$ cat src/rtl/rr_arb_mux_if.sv
// Channel-side and output-side handshake bundle for the round-robin / fixed-priority arbiter mux.
// The slave modport is the arbiter's view; the master modport is the environment's view.
interface rr_arb_mux_if #(
    parameter int WIDTH  = 16,
    parameter int NUM_IN = 4,
    parameter int SEL_W  = 2
);
    logic [NUM_IN-1:0]       in_valid;
    logic [NUM_IN*WIDTH-1:0] in_data;
    logic [NUM_IN-1:0]       in_ready;
    logic                    mode;
    logic                    out_valid;
    logic [WIDTH-1:0]        out_data;
    logic [SEL_W-1:0]        out_sel;
    logic                    out_ready;

    modport slave (
        input  in_valid, in_data, mode, out_ready,
        output in_ready, out_valid, out_data, out_sel
    );

    modport master (
        output in_valid, in_data, mode, out_ready,
        input  in_ready, out_valid, out_data, out_sel
    );
endinterface

$ cat src/rtl/rr_arb_mux.sv
// N-input arbiter feeding a single registered output word; round-robin or fixed priority per cycle.
// Grant is combinational; the output register refills in the same cycle it drains.
module rr_arb_mux #(
    parameter int WIDTH  = 16,
    parameter int NUM_IN = 4,
    parameter int SEL_W  = 2
) (
    input  logic             clk,
    input  logic             rst_n,
    rr_arb_mux_if.slave      bus
);

    logic [SEL_W-1:0]  r_last_grant;
    logic              r_out_valid;
    logic [WIDTH-1:0]  r_out_data;
    logic [SEL_W-1:0]  r_out_sel;

    logic              w_load_en;
    logic              w_gnt_found;
    logic [SEL_W-1:0]  w_gnt_idx;
    logic [NUM_IN-1:0] w_in_ready;
    logic [WIDTH-1:0]  w_gnt_data;

    assign w_load_en = rst_n && (!r_out_valid || bus.out_ready);

    // Each requester gets a search distance; the smallest distance wins.
    // Fixed priority uses the index itself, round-robin the distance past last_grant.
    always_comb begin : arb
        int best_d;
        int d;
        w_gnt_found = 1'b0;
        w_gnt_idx   = '0;
        best_d      = NUM_IN;
        d           = 0;
        for (int i = 0; i < NUM_IN; i++) begin
            d = bus.mode ? i : (i + 2*NUM_IN - 1 - int'(r_last_grant)) % NUM_IN;
            if (bus.in_valid[i] && (d < best_d)) begin
                best_d      = d;
                w_gnt_found = 1'b1;
                w_gnt_idx   = SEL_W'(i);
            end
        end
    end

    always_comb begin
        w_in_ready = '0;
        w_gnt_data = '0;
        for (int i = 0; i < NUM_IN; i++) begin
            if (w_gnt_idx == SEL_W'(i)) begin
                w_in_ready[i] = w_load_en && w_gnt_found;
                w_gnt_data    = bus.in_data[i*WIDTH +: WIDTH];
            end
        end
    end

    always_ff @(posedge clk) begin
        if (!rst_n) begin
            r_out_valid  <= 1'b0;
            r_out_data   <= '0;
            r_out_sel    <= '0;
            r_last_grant <= SEL_W'(NUM_IN-1);
        end else if (w_load_en) begin
            if (w_gnt_found) begin
                r_out_valid  <= 1'b1;
                r_out_data   <= w_gnt_data;
                r_out_sel    <= w_gnt_idx;
                r_last_grant <= w_gnt_idx;
            end else begin
                r_out_valid  <= 1'b0;
            end
        end
    end

    assign bus.in_ready  = w_in_ready;
    assign bus.out_valid = r_out_valid;
    assign bus.out_data  = r_out_data;
    assign bus.out_sel   = r_out_sel;

endmodule

$ cat src/flat_wrapper.sv
// flat-port wrapper written by rule: the top's interface ports become plain ports
module rr_arb_mux_flat 
#(
    parameter int WIDTH  = 16,
    parameter int NUM_IN = 4,
    parameter int SEL_W  = 2
)
  (clk, rst_n, bus_in_valid, bus_in_data, bus_mode, bus_out_ready, bus_in_ready, bus_out_valid, bus_out_data, bus_out_sel);
  rr_arb_mux_if #(.WIDTH(WIDTH), .NUM_IN(NUM_IN), .SEL_W(SEL_W)) bus_i ();
  input  logic clk;
  input  logic rst_n;
  input wire logic [$bits(bus_i.in_valid)-1:0] bus_in_valid;
  input wire logic [$bits(bus_i.in_data)-1:0] bus_in_data;
  input wire logic [$bits(bus_i.mode)-1:0] bus_mode;
  input wire logic [$bits(bus_i.out_ready)-1:0] bus_out_ready;
  output wire logic [$bits(bus_i.in_ready)-1:0] bus_in_ready;
  output wire logic [$bits(bus_i.out_valid)-1:0] bus_out_valid;
  output wire logic [$bits(bus_i.out_data)-1:0] bus_out_data;
  output wire logic [$bits(bus_i.out_sel)-1:0] bus_out_sel;
  assign bus_i.in_valid = bus_in_valid;
  assign bus_i.in_data = bus_in_data;
  assign bus_i.mode = bus_mode;
  assign bus_i.out_ready = bus_out_ready;
  assign bus_in_ready = bus_i.in_ready;
  assign bus_out_valid = bus_i.out_valid;
  assign bus_out_data = bus_i.out_data;
  assign bus_out_sel = bus_i.out_sel;
  rr_arb_mux #(.WIDTH(WIDTH), .NUM_IN(NUM_IN), .SEL_W(SEL_W)) u_core (.clk(clk), .rst_n(rst_n), .bus(bus_i));
endmodule
$ cat config.mk
export PLATFORM = asap7
export DESIGN_NAME = rr_arb_mux_flat
export DESIGN_NICKNAME = d
export VERILOG_FILES = /design/src/rtl/rr_arb_mux_if.sv /design/src/rtl/rr_arb_mux.sv /design/src/flat_wrapper.sv
export SDC_FILE = /design/constraint.sdc
export NUM_CORES = 1
export LEC_CHECK = 0
export BUFFER_PORTS_ARGS = -buffer_cell BUFx2_ASAP7_75t_R
export CORE_ASPECT_RATIO = 0.5
export CORE_UTILIZATION = 25
export CORNER = TC
export CTS_BUF_LIST = BUFx4_ASAP7_75t_R BUFx8_ASAP7_75t_R
export DETAILED_ROUTE_END_ITERATION = 7
export PLACE_DENSITY = 0.53
export SYNTH_ARGS = -nofsm -noshare
export SYNTH_HDL_FRONTEND = slang
export SYNTH_SLANG_ARGS = --single-unit
$ cat constraint.sdc
# times in ps, capacitances in fF
create_clock -name clk -period 520 [get_ports clk]
set_input_delay 26 -clock clk [delete_from_list [all_inputs] [get_ports clk]]
set_output_delay 26 -clock clk [all_outputs]
set_load 0.5 [all_outputs]
==> out/qor.txt, run 1 <==
top-count cell post-synth: INVx1
Avg Cell Area, Syn: 0.123 um2
post-layout util: 36.5%
remaining global-route overflow: 0
syn nets: 228
DRC viols: 0
Worst-Margin Slew: 152 ps
Post-DP HPWL: 452 um
post-route clock period utilization: 71.8%
final setup TNS: 0 ps
Worst Path Arrival: 347 ps
Leak: 20.5 nW
final non-filler cell total: 286
Main synth FF type: DFFHQNx1
DRT Wirelength: 583 um
outcome: complete, no violations
CP max FO: 17
Synth cell types: 23
Period minus WS final: 373 ps
final instance area: 26.7 um2
placed inst area: 26.3 um2
FILL cells: 403
Setup Skew: 2.95 ps
Register Area: 6.12 um2
post-CTS resize count: 0
post-synth top area cell: DFFHQNx1
Hold Buf Count CTS: 0
root buffer cell: BUFx4
H-tree depth: 1
post-synth top area share: 31.9%
Post-Syn Instances: 156
first drt pass iteration count: 4
I/O pins: 95
max_cap viols: 0
Peak supply drop: 1350 uV
Worst EP required: 494 ps
CTS tree: done
r2r setup slk: 205 ps
PD cells: 5260 nW/um2
Crit Path Category: flop to output pin
clk slew on worst S/H paths: 24 ps
Final Setup Violations: 0
area grow syn2layout: 39.2%
Hold/Removal Path Class: primary input to flop
GRT Util Overall: 5.83%
Clock power frac: 20.5%
worst skew pair latency: 53 ps
initial drt markers: 67
Mapped Area: 19.2 um2
switching share of power: 28.7%
Num CTS Buffers: 3
row cnt: 22
GPL Wtd Cong: 0.514
WL per Instance: 2.04 um
DRT antenna net count: 0
synthesized flop and latch total: 21
vias: 1,989
Hold Vio Cnt, Final: 0
fraction of layout cells with a size suffix above 1: 54.5%
Slew Viols, Final: 0
Max Root-Sink Buffers: 2
dominant cells by area after synthesis: DFFHQNx1 (32%), AO221x1 (12%), OA21x2 (11%), AO32x1 (11%), AO21x1 (8.7%)
Post-synth top cells: INVx1 (24), DFFHQNx1 (21), OA21x2 (21), AO21x1 (19), AO32x1 (18)
sequential share of power: 41.7%
P_sw: 0.0403 mW
vias in the first global route: 1,962
Hold Worst Slack: 5.34 ps
combinational group share of total power: 37.8%
Diodes inserted: 0
Die X: 14.4 um
Initial Util: 26.2%
Layout Nets: 315
number of clock sinks: 21
Cells after DPL: 282
Crit. End Element: output pin
Slew Limit Headroom: 52.6%
Multi-input gate area: 10.8 um2
drt via density: 6.95
CP Launch Type: flop
first-pass GRT wire length: 870 um
sequential cell area fraction in the yosys report: 31.9%
largest net degree at the start of global routing: 22
die area: 118 um2
Cell Int Power: 0.100 mW
IO Port Bufs: 94
Core ar.: 73.1 um2
Syn. warnings: 1
buffer count from post-CTS setup fixing: 0
async set or reset register ratio after synthesis: 0%
Max Clk Rate: 2680 MHz
Die Ht: 8.19 um
RSZ-0062 raised after global routing: false
==> layer usage <==
metal / global-route usage, % / vias up / wire length, um
M1: - / 758 / -
M2: 11.8 / 975 / 198
M3: 10.2 / 175 / 241
M4: 1.79 / 81 / 55
M5: 5.22 / 0 / 87
M6: 0 / 0 / 0
M7: 0 / - / 0
==> stage by stage <==
step                power, mW  setup slack, ps
floorplan              0.0959              263
global placement        0.114              208
detailed placement      0.114              206
CTS                     0.141              145
global route            0.146              131
finish                  0.140              147
==> worst paths after layout <==
kind,from,end,cells after the start
setup / recovery,u_core.r_last_grant[0],bus_in_ready[0],5
hold / removal,bus_out_ready,u_core.bus.out_valid,3
hold reg to reg,u_core.bus.out_sel[0],u_core.bus.out_sel[0],2
setup reg to reg,u_core.r_last_grant[0],u_core.bus.out_data[7],5
==> placed cells by master, fill, tap and decap left out, drive strengths merged, types with 2 or more instances in the layout <==
master  synthesis  routed
DFFHQN         21      21
AO221          16      16
OA21           21      21
AO21           20      20
BUF            12      98
NOR2            3       3
AND2            5       5
AO32           18      18
AND3            3       3
INV            26      26
OR3             2       2
NAND2           4       4
==> power by group through the flow <==
stage                     clock, mW  sequential (mW)  combinational, mW
final                        0.0287           0.0586             0.0531
after global routing         0.0310           0.0589             0.0560
after CTS                    0.0292           0.0586             0.0535
after detailed placement          0           0.0605             0.0533
after global placement            0           0.0604             0.0531
after floorplan                   0           0.0602             0.0357
==> state kept, by name, summed over array words and instances (netlist names) <==
name / cells
u_core.bus.out_data: 16
u_core.bus.out_sel: 2
u_core.bus.out_valid: 1
u_core.r_last_grant: 2
==> worst max-delay path, stage by stage (launching register included) <==
cell	delay, ps
DFFHQNx1	67
NAND2x1	20
AO32x1	46
AOI221x1	88
AND2x2	49
BUFx2	19
==> area by class of cell <==
class | instances | share of cell area (%)
Tap cell | 44 | 4.81
Timing Repair Buffer | 94 | 25.7
Inverter | 26 | 4.59
Sequential cell | 21 | 23.0
Clock buffer | 4 | 1.53
Multi-Input combinational cell | 97 | 40.4
==> logic make-up after synthesis <==
group                  share of synthesized area [%]
buffers and inverters                           11.8
AND/OR/NAND/NOR                                 10.5
AO/OA/AOI/OAI                                   45.8
flip-flops                                      31.9
No activity file was read; power rests on OpenSTA's default activity.
==> inputs of run 2 (changes only) <==
==> constraint.sdc (replaced) <==
# times in ps, capacitances in fF
create_clock -name clk -period 390 [get_ports clk]
set_input_delay 19.5 -clock clk [delete_from_list [all_inputs] [get_ports clk]]
set_output_delay 19.5 -clock clk [all_outputs]
set_load 0.5 [all_outputs]
==> run 2 against run 1 <==
Worst setup slack got worse by 130 ps. Sequential power rose by 33%. Clock-buffer cell count fell by 1. Sequential share of layout area barely moved. Total power rose by 31%. First-iteration DRC count rose by 24%. Flip-flop and latch count did not move. Via count fell by 0.40%. Clock power rose by 23%. Largest power group unchanged.
==> out/qor.txt, run 2 (synthesis results as in run 1) <==
outcome: complete, no violations
vias in the first global route: 1,979
initial drt markers: 83
first drt pass iteration count: 4
largest net degree at the start of global routing: 22
FILL cells: 382
Register Area: 6.12 um2
fraction of layout cells with a size suffix above 1: 54.7%
Setup Skew: 3.45 ps
DRT antenna net count: 0
Crit Path Category: flop to output pin
Top Family by Delay on Critical Path: compound AO/OA/AOI/OAI gates
final setup TNS: 0 ps
Die Ht: 8.19 um
clk slew on worst S/H paths: 25 ps
Core ar.: 73.1 um2
Worst EP required: 371 ps
Hold Vio Cnt, Final: 0
GRT Util Overall: 5.90%
CP peak stage delay: 89 ps
H-tree depth: 1
root buffer cell: BUFx4
Hold/Removal Path Class: primary input to flop
CP max stage cell: AOI221x1
CTS tree: done
die area: 118 um2
Max Root-Sink Buffers: 2
IO Port Bufs: 94
Slew Limit Headroom: 51.4%
GPL Wtd Cong: 0.506
commonest non-fill, non-tap cell in the layout: BUFx2
Die X: 14.4 um
Crit. End Element: output pin
vias: 1,981
max_cap viols: 0
remaining global-route overflow: 0
first-pass GRT wire length: 877 um
Post-DP HPWL: 452 um
worst skew pair latency: 53 ps
Worst-Margin Slew: 156 ps
Peak supply drop: 1950 uV
Layout Nets: 316
Initial Util: 26.2%
drt via density: 6.90
I/O pins: 95
PD cells: 6900 nW/um2
Leak: 20.5 nW
WL per Instance: 2.06 um
Final Setup Violations: 0
DRC viols: 0
Cells after DPL: 282
final non-filler cell total: 287
CP Cell Sequence: NAND2x1 -> AO32x1 -> AOI221x1 -> AND2x2 -> BUFx2
Max Clk Rate: 2700 MHz
buffer count from post-CTS setup fixing: 0
CP max FO: 17
CP Buf/Inv Count: 1
post-route clock period utilization: 94.8%
row cnt: 22
DRT Wirelength: 590 um
RSZ-0062 raised after global routing: false
Multi-input gate area: 10.8 um2
Num CTS Buffers: 3
max reg flops: 16
CP Launch Type: flop
Slew Viols, Final: 0
commonest non-fill, non-tap cells in the layout: BUFx2 (95), INVx1 (24), OA21x2 (21), DFFHQNx1 (21), AO21x1 (19)
area grow syn2layout: 39.3%
Diodes inserted: 0
number of clock sinks: 21
Period minus WS final: 370 ps
Worst Path Arrival: 350 ps
-- run 2: tightest hold or removal path, delay by kind of cell --
| family | cells | cell delay (ps) |
|---|---|---|
| AOI/OAI and AO/OA | 2 | 40 |
| buffers and inverters | 1 | 15 |
-- run 2: layer usage --
layer | GRT usage [%] | wire length [um] | up-vias
M4 | 1.95 | 52 | 81
M2 | 11.7 | 195 | 964
M3 | 10.4 | 252 | 176
M6 | 0 | 0 | 0
M5 | 5.48 | 90 | 0
M7 | 0 | 0 | -
M1 | - | - | 760
-- run 2: repair_timing --
item                                    CTS  global route
endpoints found under the setup margin    0             0
hold buffers                              1             0
endpoints found under the hold margin     1             0
gates resized for setup                   0             0
-- run 2: area by class of cell --
class	instances	area share (%)
multi-input combinational	97	40.4
timing repair buffer	95	25.9
sequential	21	22.9
tap	44	4.80
inverter	26	4.59
clock buffer	3	1.15
clock inverter	1	0.218
-- run 2: through the flow --
step,total power [mW],util [%],setup slack (ps),instance area [um2],hold WS (ps)
floorplan,0.128,-,133,19.2,39.5
global placement,0.151,35.9,82.5,26.3,57.4
detailed placement,0.152,35.9,78.8,26.3,58.6
CTS,0.186,36.5,20.5,26.7,3.49
global route,0.191,36.5,6.08,26.7,3.17
finish,0.184,36.5,20.3,26.7,4.54
-- run 2: path summary, 6_finish.rpt --
path / start / end / slack [ps] / cells after the start
setup / recovery: u_core.r_last_grant[0] / bus_in_ready[0] / 20 / 5
hold reg to reg: u_core.bus.out_sel[0] / u_core.bus.out_sel[0] / 67 / 2
hold / removal: bus_in_data[14] / u_core.bus.out_data[14] / 5 / 3
setup reg to reg: u_core.r_last_grant[0] / u_core.bus.out_data[6] / 72 / 5
-- run 2: report_power, final --
| group | internal [mW] | total [mW] | switching (mW) |
|---|---|---|---|
| registers | 0.0748 | 0.0781 | 0.00320 |
| clock network | 0.0147 | 0.0354 | 0.0207 |
| logic | 0.0402 | 0.0708 | 0.0306 |
| total | 0.130 | 0.184 | 0.0545 |
